### src/rtl/timing_sequencer_pkg.sv
// Shared control definitions for the timing sequencer: T-state indices,
// bit-ordering helpers and the per-edge step action encoding.
package timing_sequencer_pkg;

    localparam int T0  = 0;
    localparam int T1  = 1;
    localparam int T2  = 2;
    localparam int T3  = 3;
    localparam int T4  = 4;
    localparam int T5  = 5;
    localparam int T6  = 6;
    localparam int T7  = 7;
    localparam int T8  = 8;
    localparam int T9  = 9;
    localparam int T10 = 10;
    localparam int T11 = 11;
    localparam int T12 = 12;
    localparam int T13 = 13;
    localparam int T14 = 14;
    localparam int T15 = 15;
    localparam int T16 = 16;
    localparam int T17 = 17;
    localparam int T18 = 18;
    localparam int T19 = 19;
    localparam int T20 = 20;
    localparam int T21 = 21;
    localparam int T22 = 22;
    localparam int T23 = 23;
    localparam int T24 = 24;
    localparam int T25 = 25;
    localparam int T26 = 26;
    localparam int T27 = 27;
    localparam int T28 = 28;
    localparam int T29 = 29;
    localparam int T30 = 30;
    localparam int T31 = 31;

    localparam bit ORDER_MSB_FIRST = 1'b1;
    localparam bit ORDER_LSB_FIRST = 1'b0;

    // Physical bit position of T-state 'step', so control equations can name
    // T-states by index regardless of the chosen ordering.
    function automatic int t_line(input int step, input int n_steps, input bit reverse);
        return reverse ? (n_steps - 1 - step) : step;
    endfunction

    typedef enum logic [1:0] {
        ACT_HOLD,
        ACT_ADVANCE,
        ACT_WRAP,
        ACT_CLEAR
    } step_action_e;

endpackage

### src/rtl/timing_sequencer_if.sv
// Control/timing bundle between the control unit (master) and the sequencer (slave).
interface timing_sequencer_if #(
    parameter int N_STEPS = 32
);
    import timing_sequencer_pkg::*;

    localparam int CNT_W = $clog2(N_STEPS);

    logic               en;
    logic               clr;
    logic [CNT_W-1:0]   end_step;
    logic [N_STEPS-1:0] t;
    logic [CNT_W-1:0]   step;
    logic               last;
    logic               wrap;

    modport master (
        output en, clr, end_step,
        input  t, step, last, wrap
    );

    modport slave (
        input  en, clr, end_step,
        output t, step, last, wrap
    );

endinterface

### src/rtl/timing_sequencer_onehot_decoder.sv
// Combinational binary-to-one-hot decoder with selectable bit ordering;
// codes at or beyond WIDTH decode to all zeros like the legacy decoder.
module onehot_decoder
    import timing_sequencer_pkg::*;
#(
    parameter int WIDTH   = 32,
    parameter int IN_W    = 5,
    parameter bit REVERSE = ORDER_MSB_FIRST
) (
    input  logic [IN_W-1:0]  sel,
    output logic [WIDTH-1:0] onehot
);

    always_comb begin
        onehot = '0;
        for (int k = 0; k < WIDTH; k++) begin
            if (sel == IN_W'(k)) begin
                onehot[t_line(k, WIDTH, REVERSE)] = 1'b1;
            end
        end
    end

endmodule

### src/rtl/timing_sequencer.sv
// Timing-step generator: registered step counter with stall, restart and a
// per-instruction end step, decoded into one-hot T-state lines.
module timing_sequencer
    import timing_sequencer_pkg::*;
#(
    parameter int N_STEPS = 32,
    parameter bit REVERSE = ORDER_MSB_FIRST
) (
    input  logic                clk,
    input  logic                rst,
    timing_sequencer_if.slave   bus
);

    localparam int CNT_W = $clog2(N_STEPS);
    localparam logic [CNT_W-1:0] MAX_STEP = CNT_W'(N_STEPS - 1);

    logic [CNT_W-1:0] step_q;
    logic [CNT_W-1:0] step_d;
    logic [CNT_W-1:0] eff_end;
    logic             wrap_q;
    logic             wrap_d;
    logic             last;
    step_action_e     action;

    // Clamping the end step keeps the counter inside 0..N_STEPS-1 even when a
    // non-power-of-two step count leaves unused binary codes.
    always_comb begin
        eff_end = (bus.end_step > MAX_STEP) ? MAX_STEP : bus.end_step;
    end

    assign last = (step_q >= eff_end);

    always_comb begin
        action = ACT_HOLD;
        step_d = step_q;
        wrap_d = 1'b0;
        if (bus.clr) begin
            action = ACT_CLEAR;
        end else if (bus.en && last) begin
            action = ACT_WRAP;
        end else if (bus.en) begin
            action = ACT_ADVANCE;
        end
        unique case (action)
            ACT_CLEAR:   step_d = '0;
            ACT_WRAP: begin
                step_d = '0;
                wrap_d = 1'b1;
            end
            ACT_ADVANCE: step_d = step_q + CNT_W'(1);
            default:     step_d = step_q;
        endcase
    end

    always_ff @(posedge clk) begin
        if (rst) begin
            step_q <= '0;
            wrap_q <= 1'b0;
        end else begin
            step_q <= step_d;
            wrap_q <= wrap_d;
        end
    end

    onehot_decoder #(
        .WIDTH   (N_STEPS),
        .IN_W    (CNT_W),
        .REVERSE (REVERSE)
    ) u_decoder (
        .sel    (step_q),
        .onehot (bus.t)
    );

    assign bus.step = step_q;
    assign bus.last = last;
    assign bus.wrap = wrap_q;

endmodule

### src/flat_wrapper.sv
// flat-port wrapper written by rule: the top's interface ports become plain ports
module timing_sequencer_flat import timing_sequencer_pkg::*;
#(
    parameter int N_STEPS = 32,
    parameter bit REVERSE = ORDER_MSB_FIRST
)
  (clk, rst, bus_en, bus_clr, bus_end_step, bus_t, bus_step, bus_last, bus_wrap);
  timing_sequencer_if #(.N_STEPS(N_STEPS)) bus_i ();
  input  logic clk;
  input  logic rst;
  input wire logic [$bits(bus_i.en)-1:0] bus_en;
  input wire logic [$bits(bus_i.clr)-1:0] bus_clr;
  input wire logic [$bits(bus_i.end_step)-1:0] bus_end_step;
  output wire logic [$bits(bus_i.t)-1:0] bus_t;
  output wire logic [$bits(bus_i.step)-1:0] bus_step;
  output wire logic [$bits(bus_i.last)-1:0] bus_last;
  output wire logic [$bits(bus_i.wrap)-1:0] bus_wrap;
  assign bus_i.en = bus_en;
  assign bus_i.clr = bus_clr;
  assign bus_i.end_step = bus_end_step;
  assign bus_t = bus_i.t;
  assign bus_step = bus_i.step;
  assign bus_last = bus_i.last;
  assign bus_wrap = bus_i.wrap;
  timing_sequencer #(.N_STEPS(N_STEPS), .REVERSE(REVERSE)) u_core (.clk(clk), .rst(rst), .bus(bus_i));
endmodule
### config.mk
export PLATFORM = ihp-sg13g2
export DESIGN_NAME = timing_sequencer_flat
export DESIGN_NICKNAME = d
export VERILOG_FILES = /design/src/rtl/timing_sequencer_pkg.sv /design/src/rtl/timing_sequencer_if.sv /design/src/rtl/timing_sequencer_onehot_decoder.sv /design/src/rtl/timing_sequencer.sv /design/src/flat_wrapper.sv
export SDC_FILE = /design/constraint.sdc
export NUM_CORES = 1
export LEC_CHECK = 0
export ABC_AREA = 0
export BUFFER_PORTS_ARGS = -buffer_cell sg13g2_buf_4
export CAP_MARGIN = 20
export CELL_PAD_IN_SITES_DETAIL_PLACEMENT = 0
export CELL_PAD_IN_SITES_GLOBAL_PLACEMENT = 1
export CORE_AREA = 18 18 81 84
export CTS_CLUSTER_DIAMETER = 120
export DETAILED_ROUTE_END_ITERATION = 10
export DIE_AREA = 0 0 99 102
export PLACE_DENSITY = 0.77
export SLEW_MARGIN = 20
export SYNTH_ARGS = -nofsm -noshare
export SYNTH_HDL_FRONTEND = slang
export SYNTH_SLANG_ARGS = --single-unit
### constraint.sdc
create_clock -name clk -period 1.2 [get_ports clk]
set_input_delay 0.12 -clock clk [delete_from_list [all_inputs] [get_ports clk]]
set_output_delay 0.12 -clock clk [all_outputs]
set_load 0.05 [all_outputs]
### ihp-sg13g2_excerpts/config.mk
# Some lines of ihp-sg13g2/config.mk
# The design's config.mk overrides what is set with ?=.
export DONT_USE_CELLS += \
sg13g2_lgcp_1 \
sg13g2_sighold \
sg13g2_slgcp_1 \
sg13g2_dfrbp_2
export CORE_MARGIN ?= 17.5
export PLACE_DENSITY ?= 0.65
export MIN_ROUTING_LAYER    ?= Metal2
export MAX_ROUTING_LAYER    ?= Metal5
### ihp-sg13g2_excerpts/tech.lef
# Some lines of ihp-sg13g2/lef/sg13g2_tech.lef
LAYER Metal1
  TYPE ROUTING ;
  DIRECTION HORIZONTAL ;
  PITCH 0.42 ;
  WIDTH 0.16 ;
END Metal1
LAYER Metal2
  TYPE ROUTING ;
  DIRECTION VERTICAL ;
  PITCH 0.48 ;
  WIDTH 0.20 ;
END Metal2
LAYER Metal3
  TYPE ROUTING ;
  DIRECTION HORIZONTAL ;
  PITCH 0.42 ;
  WIDTH 0.20 ;
END Metal3
LAYER Metal4
  TYPE ROUTING ;
  DIRECTION VERTICAL ;
  PITCH 0.48 ;
  WIDTH 0.20 ;
END Metal4
LAYER Metal5
  TYPE ROUTING ;
  DIRECTION HORIZONTAL ;
  PITCH 0.42 ;
  WIDTH 0.20 ;
END Metal5
# Some lines of ihp-sg13g2/lef/sg13g2_stdcell.lef
SITE CoreSite
  CLASS CORE ;
  SIZE 0.48 BY 3.78 ;
END CoreSite
### ihp-sg13g2_excerpts/setRC.tcl
# Some lines of ihp-sg13g2/setRC.tcl
# Resistance in kohm and capacitance in pF, per um of wire. Final timing uses extracted values instead.
set_layer_rc -layer Metal2 -resistance 2.53519E-03 -capacitance 1.69121E-04
set_layer_rc -layer Metal3 -resistance 1.54329E-03 -capacitance 1.82832E-04
set_layer_rc -layer Metal4 -resistance 6.31424E-04 -capacitance 1.66454E-04
set_layer_rc -layer Metal5 -resistance 6.84051E-04 -capacitance 8.57431E-05
set_wire_rc -signal -resistance 2.07259E-03 -capacitance 1.73072E-04
set_wire_rc -clock -resistance 2.48603E-03 -capacitance 1.44812E-04
### ihp-sg13g2_excerpts/cells.lib
/* Excerpt of the cell library that the flow read, with its values unchanged. It holds, for a
   selection of cell families, the type with the most instances after synthesis (run 1). Some cells
   of the worst setup path after layout (run 1) are included. Some of that path's arcs have their
   delay table, with only the index points near the path's slews and loads. Further tables are
   examples, with their first few index points only. Other cells, attributes and tables are omitted.
   */
/* ihp-sg13g2/lib/sg13g2_stdcell_typ_1p20V_25C.lib */
library (sg13g2_stdcell_typ_1p20V_25C) {
  delay_model : table_lookup;
  capacitive_load_unit (1,pf);
  leakage_power_unit : "1pW";
  time_unit : "1ns";
  voltage_unit : "1V";
  nom_temperature : 25;
  nom_voltage : 1.2;
  operating_conditions (sg13g2_stdcell_typ_1p20V_25C) {
    process : 1;
    temperature : 25;
    voltage : 1.2;
  }
  power_lut_template (POWER_7x7ds1) {
    variable_1 : input_transition_time;
    variable_2 : total_output_net_capacitance;
  }
  lu_table_template (TIMING_DELAY_7x7ds1) {
    variable_1 : input_net_transition;
    variable_2 : total_output_net_capacitance;
  }
  cell (sg13g2_buf_1) {
    area : 7.2576;
    pin (X) {
      direction : "output";
      function : "A";
      timing () {
        related_pin : "A";
        timing_sense : positive_unate;
        timing_type : combinational;
        cell_fall (TIMING_DELAY_7x7ds1) {
          index_1 ("0.0186, 0.0966, 0.174, 0.3294");
          index_2 ("0.0234, 0.039");
          values ( \
            "0.107891, 0.142774", \
            "0.142136, 0.177085", \
            "0.163464, 0.198522", \
            "0.194589, 0.229552" \
          );
        }
      }
    }
    pin (A) {
      direction : "input";
      capacitance : 0.00226339;
    }
  }
  cell (sg13g2_dfrbpq_1) {
    area : 48.9888;
    cell_leakage_power : 510.516;
    pin (Q) {
      direction : "output";
      function : "IQ";
      timing () {
        related_pin : "CLK";
        timing_sense : non_unate;
        timing_type : rising_edge;
        cell_fall (TIMING_DELAY_7x7ds1) {
          index_1 ("0.0186, 0.0966");
          index_2 ("0.001, 0.0234");
          values ( \
            "0.154285, 0.209118", \
            "0.191894, 0.246853" \
          );
        }
      }
    }
    pin (CLK) {
      direction : "input";
      capacitance : 0.00276968;
    }
    pin (D) {
      direction : "input";
      capacitance : 0.00141962;
    }
    pin (RESET_B) {
      direction : "input";
      capacitance : 0.00508666;
    }
    ff (IQ,IQN) {
      clear : "RESET_B'";
      clocked_on : "CLK";
      next_state : "D";
    }
  }
  cell (sg13g2_nand2_1) {
    area : 7.2576;
    cell_leakage_power : 81.2456;
    pin (Y) {
      direction : "output";
      function : "!(A*B)";
    }
    pin (A) {
      direction : "input";
      capacitance : 0.00288593;
    }
    pin (B) {
      direction : "input";
      capacitance : 0.00297812;
    }
  }
  cell (sg13g2_nor2_1) {
    area : 7.2576;
    cell_leakage_power : 82.9235;
    pin (Y) {
      direction : "output";
      function : "!(A+B)";
      timing () {
        related_pin : "A";
        timing_sense : negative_unate;
        timing_type : combinational;
        cell_rise (TIMING_DELAY_7x7ds1) {
          index_1 ("0.0186, 0.0966");
          index_2 ("0.001, 0.0234");
          values ( \
            "0.0419479, 0.172917", \
            "0.0656106, 0.20404" \
          );
        }
      }
      internal_power () {
        related_pin : "B";
        rise_power (POWER_7x7ds1) {
          index_1 ("0.0186, 0.0966, 0.174");
          index_2 ("0.001, 0.0234");
          values ( \
            "0.00214703, 0.00254861", \
            "0.00206685, 0.00230515", \
            "0.00221496, 0.00228389" \
          );
        }
      }
    }
    pin (A) {
      direction : "input";
      capacitance : 0.00304068;
    }
    pin (B) {
      direction : "input";
      capacitance : 0.00291906;
    }
  }
  cell (sg13g2_o21ai_1) {
    area : 9.072;
    cell_leakage_power : 126.64;
    pin (Y) {
      direction : "output";
      function : "!((A1+A2)*B1)";
    }
    pin (A1) {
      direction : "input";
      capacitance : 0.00337155;
    }
    pin (A2) {
      direction : "input";
      capacitance : 0.0033406;
    }
    pin (B1) {
      direction : "input";
      capacitance : 0.00320963;
    }
  }
  cell (sg13g2_or2_1) {
    area : 9.072;
    pin (X) {
      direction : "output";
      function : "(A+B)";
      timing () {
        related_pin : "A";
        timing_sense : positive_unate;
        timing_type : combinational;
        cell_fall (TIMING_DELAY_7x7ds1) {
          index_1 ("0.0186, 0.0966, 0.174");
          index_2 ("0.001, 0.0234");
          values ( \
            "0.0927283, 0.157376", \
            "0.122088, 0.187558", \
            "0.142595, 0.209748" \
          );
        }
      }
    }
    pin (A) {
      direction : "input";
      capacitance : 0.00246875;
    }
    pin (B) {
      direction : "input";
      capacitance : 0.00229712;
    }
  }
  cell (sg13g2_xnor2_1) {
    area : 14.5152;
    cell_leakage_power : 194.767;
    pin (Y) {
      direction : "output";
      function : "!(A^B)";
    }
    pin (A) {
      direction : "input";
      capacitance : 0.00562179;
    }
    pin (B) {
      direction : "input";
      capacitance : 0.00508831;
    }
  }
}
# ---- Word level (Yosys, flattened, before mapping)
# Index checks and enable logic that the tools add are counted.
dict set report classes {
  n_addsub 1
  multipliers 0
  div 0
  magnitude_cmp 1
  n_eq_ne 34
  shift 0
  mux 37
  n_bitwise 0
  n_reduce_logical 4
}
# operator count
set ops {}
lappend ops {{== test 5 bit, second input constant} 16}
lappend ops {{== test 5 x 4 -> 1 bit, second input constant} 8}
lappend ops {{two-way mux 1 bit} 34}
lappend ops {{== test 5 x 3 -> 1 bit, second input constant} 4}
lappend ops {{== test 5 x 2 -> 1 bit, second input constant} 2}
lappend ops {{case mux 5 bit (2 select lines)} 1}
lappend ops {{adder 5 x 1 -> 5 bit, second input constant} 1}
lappend ops {{== test 5 x 1 -> 1 bit, second input constant} 1}
lappend ops {{greater-or-equal comparator 5 bit} 1}
lappend ops {{zero test 5 bit} 1}
lappend ops {{== test 2 bit, second input constant} 2}
lappend ops {{two-way mux 2 bit} 2}
lappend ops {{== test 2 x 1 -> 1 bit, second input constant} 1}
lappend ops {{nonzero test 2 bit} 1}
lappend ops {{OR reduction 2 bit} 1}
lappend ops {{logical AND 1 bit} 1}
dict set report word_totals {
  ff_bits 6
  latchBits 0
  ram_bits 0
  mem_bits_ro 0
  output_inout_bits 39
  wordCells 79
  memories 0
}

# ---- Logic depth before layout (Yosys ltp)
# Gate-level depths: netlist (run 1).
dict set report depth {
  word_depth 7
  ltp_mapped 5
  ltp_nobuf 5
}

# ---- Cells and area by module
# From an unflattened synthesis (run 1), not the netlist that was laid out.
dict set report hier_totals {
  cells_unflattened 104
  hier_area_um2 1311.8
}
# module instances cells_per_inst area_per_inst_um2
set by_module_without_submodules {}
lappend by_module_without_submodules {timing_sequencer 1 56 776.5}
lappend by_module_without_submodules {onehot_decoder 1 48 535.2}

# ---- Worst setup path before layout (run 1)
# OpenSTA, ideal clock, no wires.
dict set report synth_timing {
  path_type {register to output}
  start {register u_core.step_q[3] (netlist: u_core.bus.step[3])}
  end {output port bus_last}
  arrival_time_ns 1.160
  setup_slack_ns -0.080
  path_stages_with_launch 5
  path_buffers 0
  cell_sequence {dfrbpq_1 -> nand2_1 -> o21ai_1 -> a221oi_1 -> nor2_1}
}
dict set report synth_via {
  elab_chain_cells 1
}
# element line
set synth_lines {}
lappend synth_lines {{start, declared} timing_sequencer.sv:17} ;# logic [CNT_W-1:0] step_q;
lappend synth_lines {{start signal, assigned} timing_sequencer.sv:60} ;# step_q <= step_d;
lappend synth_lines {{greater-or-equal comparator 5 bit} timing_sequencer.sv:31} ;# assign last = (step_q >= eff_end);
lappend synth_lines {{end, declared} flat_wrapper.sv:16} ;# output wire logic [$bits(bus_i.last)-1:0] bus_last;
# Every way passes these cells.

# ---- Final worst setup path (run 1)
dict set report layout_timing {
  start {register u_core.step_q[0] (netlist: u_core.bus.step[0])}
  end {output port bus_t[19]}
}
dict set report layout_via {
  elab_chain_cells 2
}
# element line
set layout_lines {}
lappend layout_lines {{== test 5 x 4 -> 1 bit} timing_sequencer_onehot_decoder.sv:17} ;# if (sel == IN_W'(k)) begin
lappend layout_lines {{two-way mux 1 bit} timing_sequencer_onehot_decoder.sv:17}
lappend layout_lines {{end, declared} flat_wrapper.sv:14} ;# output wire logic [$bits(bus_i.t)-1:0] bus_t;
# Every way passes these cells.

# ---- Use of the excerpt's cells after synthesis (run 1)
# cell count area_um2
set synth_cell_usage {}
lappend synth_cell_usage {nor2_1 41 297.6}
lappend synth_cell_usage {nand2_1 8 58.1}
lappend synth_cell_usage {dfrbpq_1 6 293.9}
lappend synth_cell_usage {o21ai_1 5 45.4}
lappend synth_cell_usage {xnor2_1 4 58.1}
lappend synth_cell_usage {or2_1 3 27.2}
lappend synth_cell_usage {buf_1 2 14.5}
lappend synth_cell_usage {{types not in the excerpt (11)} 23 225.0}
lappend synth_cell_usage {total 92 1019.7}

# ---- Slew, load and delay along the final worst setup path (run 1)
# With extracted wires. A load is pins plus wire; the timer also models wire resistance, so a delay can differ from the table's value at that load.
dict set report layout_launch {
  path_type {register to output}
  launch_clock_arrival_ns 0.1410
}
# cell arc edges wire_delay_in_ns input_transition_ns fanout load_pF arc_delay_ns out_arrival_ns
set layout_arcs {}
lappend layout_arcs {dfrbpq_1 {CLK -> Q} {rise -> fall} 0.0000 0.0378 2 0.0101 0.1858 0.3268}
lappend layout_arcs {buf_1 {A -> X} {fall -> fall} 0.0001 0.0397 8 0.0332 0.1387 0.4656}
lappend layout_arcs {buf_1 {A -> X} {fall -> fall} 0.0002 0.1082 6 0.0269 0.1530 0.6188}
lappend layout_arcs {or2_1 {A -> X} {fall -> fall} 0.0001 0.0897 4 0.0141 0.1576 0.7766}
lappend layout_arcs {nor2_1 {A -> Y} {fall -> rise} 0.0001 0.0599 1 0.0050 0.0786 0.8553}
lappend layout_arcs {buf_4 {A -> X} {rise -> rise} 0.0000 0.0765 1 0.0527 0.1440 0.9994}
dict set report layout_capture {
  arrival_time_ns 1.0000
  t_required_ns 1.0800
  setup_slack_ns 0.0800
}

==> results of run 1 <==
## worst max-delay path: cells and delay by family (launching register included)
family | cells | cell delay (ps)
buf+inv | 3 | 430
simple gates | 2 | 240
flops | 1 | 190
## timing repair
| item | CTS | global route |
|---|---|---|
| gates resized for setup | 0 | 5 |
| setup endpoints to repair | 0 | 22 |
| setup buffers | 0 | 1 |
## power groups by stage
| stage | registers [W] | logic, W | clock network (W) |
|---|---|---|---|
| floorplan | 0.000281 | 0.0000312 | 0 |
| global placement | 0.000276 | 0.0000662 | 0 |
| detailed placement | 0.000277 | 0.0000666 | 0 |
| CTS | 0.000273 | 0.0000669 | 0.0000933 |
| global route | 0.000273 | 0.0000747 | 0.000102 |
| finish | 0.000274 | 0.0000682 | 0.0000914 |
## synth_stat cells, drive strengths merged
cell type	n	area, µm²
nor2	41	298
nand2	8	58.1
dfrbpq	6	294
nor2b	5	49.0
o21ai	5	45.4
nand2b	4	36.3
nand3	4	36.3
xnor2	4	58.1
inv	3	30.8
nor3	3	27.2
or2	3	27.2
a221oi	2	29.0
buf	2	14.5
a21oi	1	9.07
tiehi	1	7.26
## metal layers
| metal | wire length, µm | share of wire (%) | track usage (%) | vias to the layer above |
|---|---|---|---|---|
| Metal5 | 0 | 0 | 0 | - |
| Metal4 | 34 | 0.99 | 0 | 0 |
| Metal3 | 1650 | 48 | 8.25 | 12 |
| Metal2 | 1750 | 51 | 12.3 | 345 |
| Metal1 | - | - | - | 410 |
## flip-flops by register name, summed over array words and instances (netlist names)
name and count:
u_core.bus.wrap 1, u_core.bus.step 5
## layout make-up
| type | instances | area, µm² |
|---|---|---|
| tie | 6 | 43.5 |
| inverter | 3 | 30.8 |
| fill | 260 | 2190 |
| sequential | 6 | 298 |
| multi-input combinational | 80 | 686 |
| clock buffer | 3 | 27.2 |
| timing repair buffer | 54 | 737 |
## logic make-up after synthesis
family | Yosys count | share of synthesized area (%)
and+or+nand+nor | 68 | 52.1
buffers and inverters | 5 | 4.45
AOI/OAI and AO/OA | 8 | 8.19
other | 1 | 0.712
xor gates and xnor gates | 4 | 5.69
DFF | 6 | 28.8
## through the flow
stage	setup WS, ps	util, %	hold slack (ps)	instance area (µm²)	power (W)
floorplan	3.28	-	223	1060	0.000312
global placement	157	44.2	321	1770	0.000343
detailed placement	122	44.2	332	1770	0.000343
CTS	40.7	44.8	179	1800	0.000434
global route	-16.7	45.4	200	1820	0.000450
finish	80.0	45.4	184	1820	0.000433
## path summary, 6_finish.rpt
path	end	slack [ps]	cells after the start
worst max-delay path	bus_t[19]	80	5
worst min register to register	u_core.bus.step[2]	440	3
worst min-delay path	u_core.bus.wrap	180	3
worst max register to register	u_core.bus.step[1]	200	6
==> summary.txt, run 1 <==
Critical path
  • Setup CP Type: reg -> out
  • Peak per-stage delay on the critical path: 190 ps
  • Worst Path Max Fanout: 8
  • CP max stage cell: dfrbpq_1
  • Setup crit start: u_core.bus.step[0]
  • CP cell instances: buf_1, buf_1, or2_1, nor2_1, buf_4
  • Critical Path Start Type: register
  • WP data arrival: 1000 ps
  • Crit Reg-Reg Startpoint: u_core.bus.step[3]
  • Cell mode on critical path: buf_1
  • Element type at the critical path end: output port
  • Worst Path Required: 1080 ps

Timing
  • RSZ-0062 raised after global routing: yes
  • Setup TNS: 0 ps
  • Endpoints failing setup: 0
  • Fmax achieved: 893 MHz
  • Worst Max-Slew Pin Slew: 226 ps
  • Max-fanout violation count: 0
  • Max-slew violations: 0
  • Final worst path period share: 93.3%
  • Fin. Hold Viols: 0
  • Slew HR: 91.0%
  • Final min period: 1120 ps
  • Worst Clk Skew: 1.33 ps

Logic synthesis
  • Syn Inst Count: 92
  • Synth Warn #: 1
  • Netlist Area Pre-Place: 1020 µm²
  • Avg Inst Size Synth: 11.1 µm²
  • Flop and latch count out of synthesis: 6
  • Netlist cell types: 18
  • Register area share after synthesis: 28.8%

Outcome
  • Status: complete, no violations

Placement
  • Buffers on Ports: 47
  • Hpwl dp: 2920 µm
  • GP Congestion: 0.488
  • Placed cells: 148

Power
  • P_int: 0.000352 W
  • Leakage power: 150 nW
  • Clk pwr share: 21.1%
  • P per Cell Area: 238 nW/µm²
  • Worst vdd ir: 2.84 mV
  • Register share of total power: 63.2%
  • P_sw: 0.0000808 W
  • Combinational Power Share: 15.7%
  • Sw frac: 18.6%

Detailed routing
  • ANT nets after route: 0
  • WL/cell: 22.6 µm
  • Drt first pass iters: 4
  • Detailed-route DRC error count: 0
  • Drt total wl: 3430 µm
  • Initial DRC count: 40
  • Vias/cell: 5.05
  • Vias post-DR: 767

Floorplanning
  • Die area: 10,100 µm²
  • Core ar.: 4010 µm²
  • Die width: 99 µm
  • Starting density of the core: 25.4%
  • Tapcell count: 0
  • # IOs: 48
  • Num rows: 17
  • Die Height: 102 µm

Final layout
  • Commonest cells after routing, fill and taps aside: buf_4 (47), nor2_1 (40), nand2_1 (7)
  • Commonest non-fill, non-tap cell in the layout: buf_4
  • Area growth, synth to finish: 78.6%
  • NumNets Final: 163
  • Non-Filler Instances: 152
  • Inserted Diodes: 0
  • Share of cells above drive strength 1: 39.5%

Global route
  • First-pass GRT wire length: 5590 µm
  • Initial antenna violation count: 0
  • GR Overflow Total: 0
  • Largest net degree at the start of global routing: 9
  • Total GRT Usage: 5.05%
  • Vias in the first global route: 841

CTS
  • Clk Latency, worst-skew pair: 140 ps
  • H-Tree Depth: 1
  • Inserted Clock Buffers: 3
  • Root Driver: buf_2
  • CTS max path bufs: 2
  • CTS tree: built
  • Clock transition at the registers of the reported paths: 40 ps
  • # clock sinks: 6
  • Hold Buf Count CTS: 0

Hold path
  • Worst hold path type: in -> reg
  • Hold path startpoint: bus_en

Run
  • Max-cap viol count: 0
(Power assumes the default switching activity.)
==> run 2, diff against run 1 <==
Settings changed: CORE_AREA 18 18 81 84 to unset, CORE_UTILIZATION set to 25, DIE_AREA 0 0 99 102 to unset.
Clock period 1.2 ns to 0.95 ns, I/O delays scaled along.
==> run 2 against run 1 <==
Compared with the run above: register-to-register slack lost 270 ps; the run now ends with setup timing unresolved; setup slack got worse by 170 ps; core utilization grew 19 points; clock power rose by 44%; wire length is 12% higher; largest cell class unchanged; clock skew up 6.3 ps; cell count rose by 13%; sequential power grew 27%; via count increased by 7.2%; sequential share of layout area is 4.1 points lower.
==> summary.txt, run 2 (synthesis results as in run 1) <==
Critical path
  • Worst Path Max Fanout: 6 (-2)
  • Worst Path Required: 850 ps (-230 ps)
  • Critical Path Start Type: register
  • Setup CP Type: reg -> out
  • WP data arrival: 940 ps (-60 ps)
  • Element type at the critical path end: output port

Detailed routing
  • WL/cell: 22.5 µm (-0.46%)
  • Top layer in use: Metal4
  • Metal4 wire len: 14 µm (-59%)
  • Drt first pass iters: 4 (unchanged)
  • Detailed-route DRC error count: 0 (unchanged)
  • Metal2 wire length: 2150 µm (+23%)
  • Metal3 wire len: 1680 µm (+1.5%)
  • Vias post-DR: 822 (+7.2%)
  • Initial DRC count: 68 (+70%)
  • Vias/cell: 4.81 (-4.7%)
  • Drt total wl: 3840 µm (+12%)
  • ANT nets after route: 0 (unchanged)

Power
  • Leakage power: 114 nW (-24%)
  • Worst vdd ir: 5.52 mV (+94%)
  • P per Cell Area: 238 nW/µm² (-0.15%)

Floorplanning
  • Num rows: 16 (-1)
  • Die area: 9770 µm² (-3.2%)
  • Die width: 98.9 µm (-0.14%)
  • Core ar.: 3830 µm² (-4.4%)
  • Starting density of the core: 26.6% (+1.2 points)
  • Die Height: 98.9 µm (-3.1%)
  • # IOs: 48 (unchanged)
  • Tapcell count: 0 (unchanged)

Placement
  • Hpwl dp: 3000 µm (+2.7%)
  • Buffers on Ports: 47 (unchanged)
  • DP Worst Slack: 3.37 ps (-118 ps)
  • GP Congestion: 0.484 (-0.94%)
  • Placed cells: 156 (+5.4%)

CTS
  • Inserted Clock Buffers: 3 (unchanged)
  • Hold Buf Count CTS: 0 (unchanged)
  • CTS max path bufs: 2 (unchanged)
  • Clock transition at the registers of the reported paths: 40 ps (about the same)
  • H-Tree Depth: 1 (unchanged)
  • Root Driver: buf_2
  • Clk Latency, worst-skew pair: 150 ps (about the same)
  • CTS tree: built
  • # clock sinks: 6 (unchanged)

Final layout
  • Non-Filler Instances: 171 (+13%)
  • Inserted Diodes: 0 (unchanged)
  • Commonest cells after routing, fill and taps aside: nor2_2 (38), buf_8 (32), buf_4 (21)
  • # fillers: 212 (-18%)
  • Max reg flops: 5 (unchanged)
  • Commonest non-fill, non-tap cell in the layout: nor2_2
  • Share of cells above drive strength 1: 70.2% (+31 points)
  • Area growth, synth to finish: 143%
  • NumNets Final: 181 (+11%)

Hold path
  • Worst hold path type: in -> reg

Timing
  • Fin. Hold Viols: 0 (unchanged)
  • Fmax achieved: 962 MHz
  • Worst Clk Skew: 7.60 ps (+6.27 ps)
  • Max-slew violations: 0 (unchanged)
  • PnR worst setup slack: -89.2 ps (-169 ps)
  • Final min period: 1040 ps
  • Final worst path period share: 109%
  • RSZ-0062 raised after global routing: yes
  • Slew HR: 93.9% (+2.9 points)
  • Max-fanout violation count: 0 (unchanged)
  • Worst Max-Slew Pin Slew: 153 ps (-73.5 ps)
  • Endpoints failing setup: 30 (+30)

Global route
  • Vias in the first global route: 888 (+5.6%)
  • Total GRT Usage: 5.61% (+0.57 points)
  • Initial antenna violation count: 0 (unchanged)
  • First-pass GRT wire length: 5930 µm (+6.2%)
  • GR Overflow Total: 0 (unchanged)
  • Largest net degree at the start of global routing: 9 (unchanged)

Outcome
  • Failing checks: setup timing
  • Status: complete, but fails checks

Run
  • Max-cap viol count: 0 (unchanged)
[run 2: changes by cell type in the layout (fill, tap and decap cells not counted), sizes merged]
cell  change
buf      +19
[run 2: final cells by class]
type	instances	area [µm²]	area share, %
repair buffers	72	1210	49.1
flip-flops and latches	6	303	12.3
inverters	3	34.5	1.39
multi-input cells	80	844	34.1
clock buffers	4	34.5	1.39
tie cells	6	43.5	1.76
[run 2: critical path, stage by stage (launching register included)]
cell and delay [ps]:
dfrbpq_2 230, buf_4 140, nand3_1 110, buf_2 130
nor2_2 60, buf_4 130
[run 2: what timing repair did]
item / 4_1_cts / 5_1_grt
setup buffers: 10 / 2
endpoints found under the setup margin: 32 / 39
pin swaps: 11 / 19
gates cloned: 0 / 0
gates resized for setup: 30 / 23
[run 2: through the flow]
step	total power, W	hold slack (ps)	utilization [%]	TNS [ps]	instance area [µm²]
after floorplan	0.000402	198	-	-210	1210
after global placement	0.000444	293	51.8	0	1980
after detailed placement	0.000445	298	51.8	0	1980
after CTS	0.000588	137	60.0	-1400	2300
after global routing	0.000617	143	64.5	-3650	2470
final	0.000588	147	64.5	-983	2470
[run 2: worst paths after layout]
| check | from | to | slack, ps | depth (start not counted) |
|---|---|---|---|---|
| worst min register to register | u_core.bus.step[4] | u_core.bus.step[4] | 400 | 2 |
| worst max-delay path | u_core.bus.step[3] | bus_t[16] | -90 | 5 |
| worst min-delay path | bus_en | u_core.bus.wrap | 150 | 3 |
| worst max register to register | u_core.bus.step[3] | u_core.bus.step[0] | -70 | 7 |
[run 2: where the power goes]
| part | switching [W] | total (W) | internal [W] |
|---|---|---|---|
| Clock | 0.0000582 | 0.000132 | 0.0000738 |
| Sequential | 0.00000154 | 0.000347 | 0.000346 |
| Combinational | 0.0000541 | 0.000108 | 0.0000540 |
| Total | 0.000114 | 0.000588 | 0.000474 |
[run 2: per-layer routing]
metal	global-route usage, %	vias up
Metal4	0	0
Metal1	-	450
Metal2	14.7	368
Metal5	0	-
Metal3	8.51	4
==> run 3, diff against run 2 <==
Settings changed: REMOVE_ABC_BUFFERS set to 1.
==> run 3 against run 2 <==
Compared with the run above: the run still ends with setup timing unresolved; worst hold slack improved by 9.4 ps; non-clock buffer count increased by 2; core utilization grew 1.9 points; sequential cell count unchanged; via count fell by 2.2%; sequential share of layout area fell by 0.43 points; largest cell class unchanged; register-to-register slack about the same; total power shrank 1.8%; combinational power about the same; die area is the same; cell area grew 3.0%; critical path type unchanged.
==> summary.txt, run 3 (synthesis results as in run 1) <==
Critical path
  • Flop2flop setup slack: -60 ps (about the same)
  • Critical Path End: bus_last
  • Worst Path Required: 850 ps (about the same)
  • Critical Path Start Type: register
  • Setup crit start: u_core.bus.step[3]
  • Family with the most delay on the worst path: compound AO/OA/AOI/OAI gates
  • Worst Path Max Fanout: 3 (-3)
  • Crit Reg-Reg Startpoint: u_core.bus.step[0]
  • Cell mode on critical path: a221oi_1
  • CP cell instances: inv_8, a221oi_1, a221oi_1, nor2_1, buf_8
  • Total stage count of the critical path: 5 (unchanged)
  • Worst R2R Path Depth: 7 (unchanged)
  • Worst path bufs/invs: 2 (-1)
  • Element type at the critical path end: output port
  • CP max stage cell: dfrbpq_2
  • Setup CP Type: reg -> out
  • WP data arrival: 930 ps (about the same)
  • RR Endpoint: u_core.bus.step[0]
  • Peak per-stage delay on the critical path: 230 ps (about the same)

Placement
  • Buffers on Ports: 47 (unchanged)
  • Hpwl dp: 3030 µm (+1.2%)
  • DP Worst Slack: -81.2 ps (-84.6 ps)
  • GP Congestion: 0.492 (+1.7%)

Final layout
  • Commonest non-fill, non-tap cell in the layout: buf_8
  • Commonest cells after routing, fill and taps aside: buf_8 (38), nor2_2 (34), buf_4 (21)
  • NumNets Final: 183 (+1.1%)
  • Inserted Diodes: 0 (unchanged)
  • Fin util: 66.5% (+1.9 points)
  • Area growth, synth to finish: 150%
  • Max reg flops: 5 (unchanged)
  • Share of cells above drive strength 1: 67.4% (-2.7 points)

Timing
  • Slew HR: 92.8% (-1.1 points)
  • Fin. Hold Viols: 0 (unchanged)
  • Endpoints failing setup: 23 (-23%)
  • Final min period: 1020 ps (-16.6 ps)
  • Worst Clk Skew: 4.05 ps (-3.56 ps)
  • Fmax achieved: 978 MHz (+1.6%)
  • Max-fanout violation count: 0 (unchanged)
  • Worst Max-Slew Pin Slew: 180 ps (+27.7 ps)
  • RSZ-0062 raised after global routing: yes
  • Hold Slack: 156 ps (+9.39 ps)
  • Setup TNS: -808 ps (+175 ps)
  • Max-slew violations: 0 (unchanged)
  • Final worst path period share: 108% (-1.7 points)
  • PnR worst setup slack: -72.6 ps (+16.6 ps)

Hold path
  • Worst hold path type: in -> reg

Floorplanning
  • Die Height: 98.9 µm (unchanged)
  • Die width: 98.9 µm (unchanged)
  • Core ar.: 3830 µm² (unchanged)
  • Starting density of the core: 26.6% (unchanged)
  • Tapcell count: 0 (unchanged)
  • Die area: 9770 µm² (unchanged)
  • # IOs: 48 (unchanged)
  • Num rows: 16 (unchanged)

Outcome
  • Status: complete, but fails checks
  • Failing checks: setup timing

Global route
  • Vias in the first global route: 898 (+1.1%)
  • GR Overflow Total: 0 (unchanged)
  • Initial antenna violation count: 0 (unchanged)
  • Largest net degree at the start of global routing: 9 (unchanged)
  • First-pass GRT wire length: 5900 µm (-0.47%)
  • Total GRT Usage: 5.57% (-0.044 points)

CTS
  • CTS max path bufs: 2 (unchanged)
  • Root Driver: buf_2
  • Inserted Clock Buffers: 3 (unchanged)
  • H-Tree Depth: 1 (unchanged)
  • # clock sinks: 6 (unchanged)
  • Clock transition at the registers of the reported paths: 40 ps (about the same)
  • Clk Latency, worst-skew pair: 150 ps (about the same)
  • CTS tree: built

Power
  • Leakage power: 114 nW (about the same)
  • P per Cell Area: 226 nW/µm² (-4.7%)
  • Worst vdd ir: 3.73 mV (-32%)
  • Pwr Total: 0.000577 W (-1.8%)

Detailed routing
  • Vias post-DR: 804 (-2.2%)
  • Detailed-route DRC error count: 0 (unchanged)
  • Drt first pass iters: 4 (unchanged)
  • ANT nets after route: 0 (unchanged)
  • Drt total wl: 3760 µm (-2.1%)
  • Vias/cell: 4.67 (-2.8%)
  • WL/cell: 21.9 µm (-2.7%)
  • Initial DRC count: 28 (-59%)

Run
  • Max-cap viol count: 0 (unchanged)
[run 3: what timing repair did]
| action | CTS | global route |
|---|---|---|
| hold buffers | 0 | 0 |
| setup buffers | 7 | 3 |
| endpoints found under the setup margin | 39 | 39 |
| gates resized for setup | 77 | 21 |
| pin swaps | 19 | 15 |
[run 3: layout make-up]
type	instances	area, µm²
tie cells	6	43.5
clock buffers	3	27.2
multi-input cells	80	818
flip-flops and latches	6	301
repair buffers	74	1320
fillers	203	1280
inverters	3	36.3
[run 3: power by group]
group	total (W)	switching, W	internal (W)
registers	0.000347	0.00000157	0.000346
logic	0.000110	0.0000532	0.0000570
clock network	0.000119	0.0000571	0.0000620
total	0.000577	0.000112	0.000465
[run 3: metrics by stage]
step           area, µm²  instances
6_report            2550        172
5_1_grt             2550        172
4_1_cts             2420        170
3_5_place_dp        1860        160
3_3_place_gp        1860        160
2_1_floorplan       1040         95
[run 3: layer usage]
metal	vias to the layer above	wire (µm)	GRT usage (%)	share of wire (%)
Metal1	451	-	-	-
Metal2	349	1990	13.7	53
Metal3	4	1770	9.12	47
Metal4	0	5	0	0.13
Metal5	-	0	0	0
[run 3: how the worst min path moves through the flow]
stage | from | endpoint | slack (ps) | cells after the start
floorplan | bus_en | u_core.bus.wrap | 200 | 2
global placement | bus_en | u_core.bus.wrap | 300 | 3
detailed placement | bus_en | u_core.bus.wrap | 300 | 3
CTS | bus_en | u_core.bus.wrap | 160 | 3
global route | bus_en | u_core.bus.wrap | 160 | 3
finish | bus_en | u_core.bus.wrap | 160 | 3
[run 3: tightest hold or removal path: stages]
cell	delay (ps)
buf_4	70
nand2b_1	60
nor3_2	50
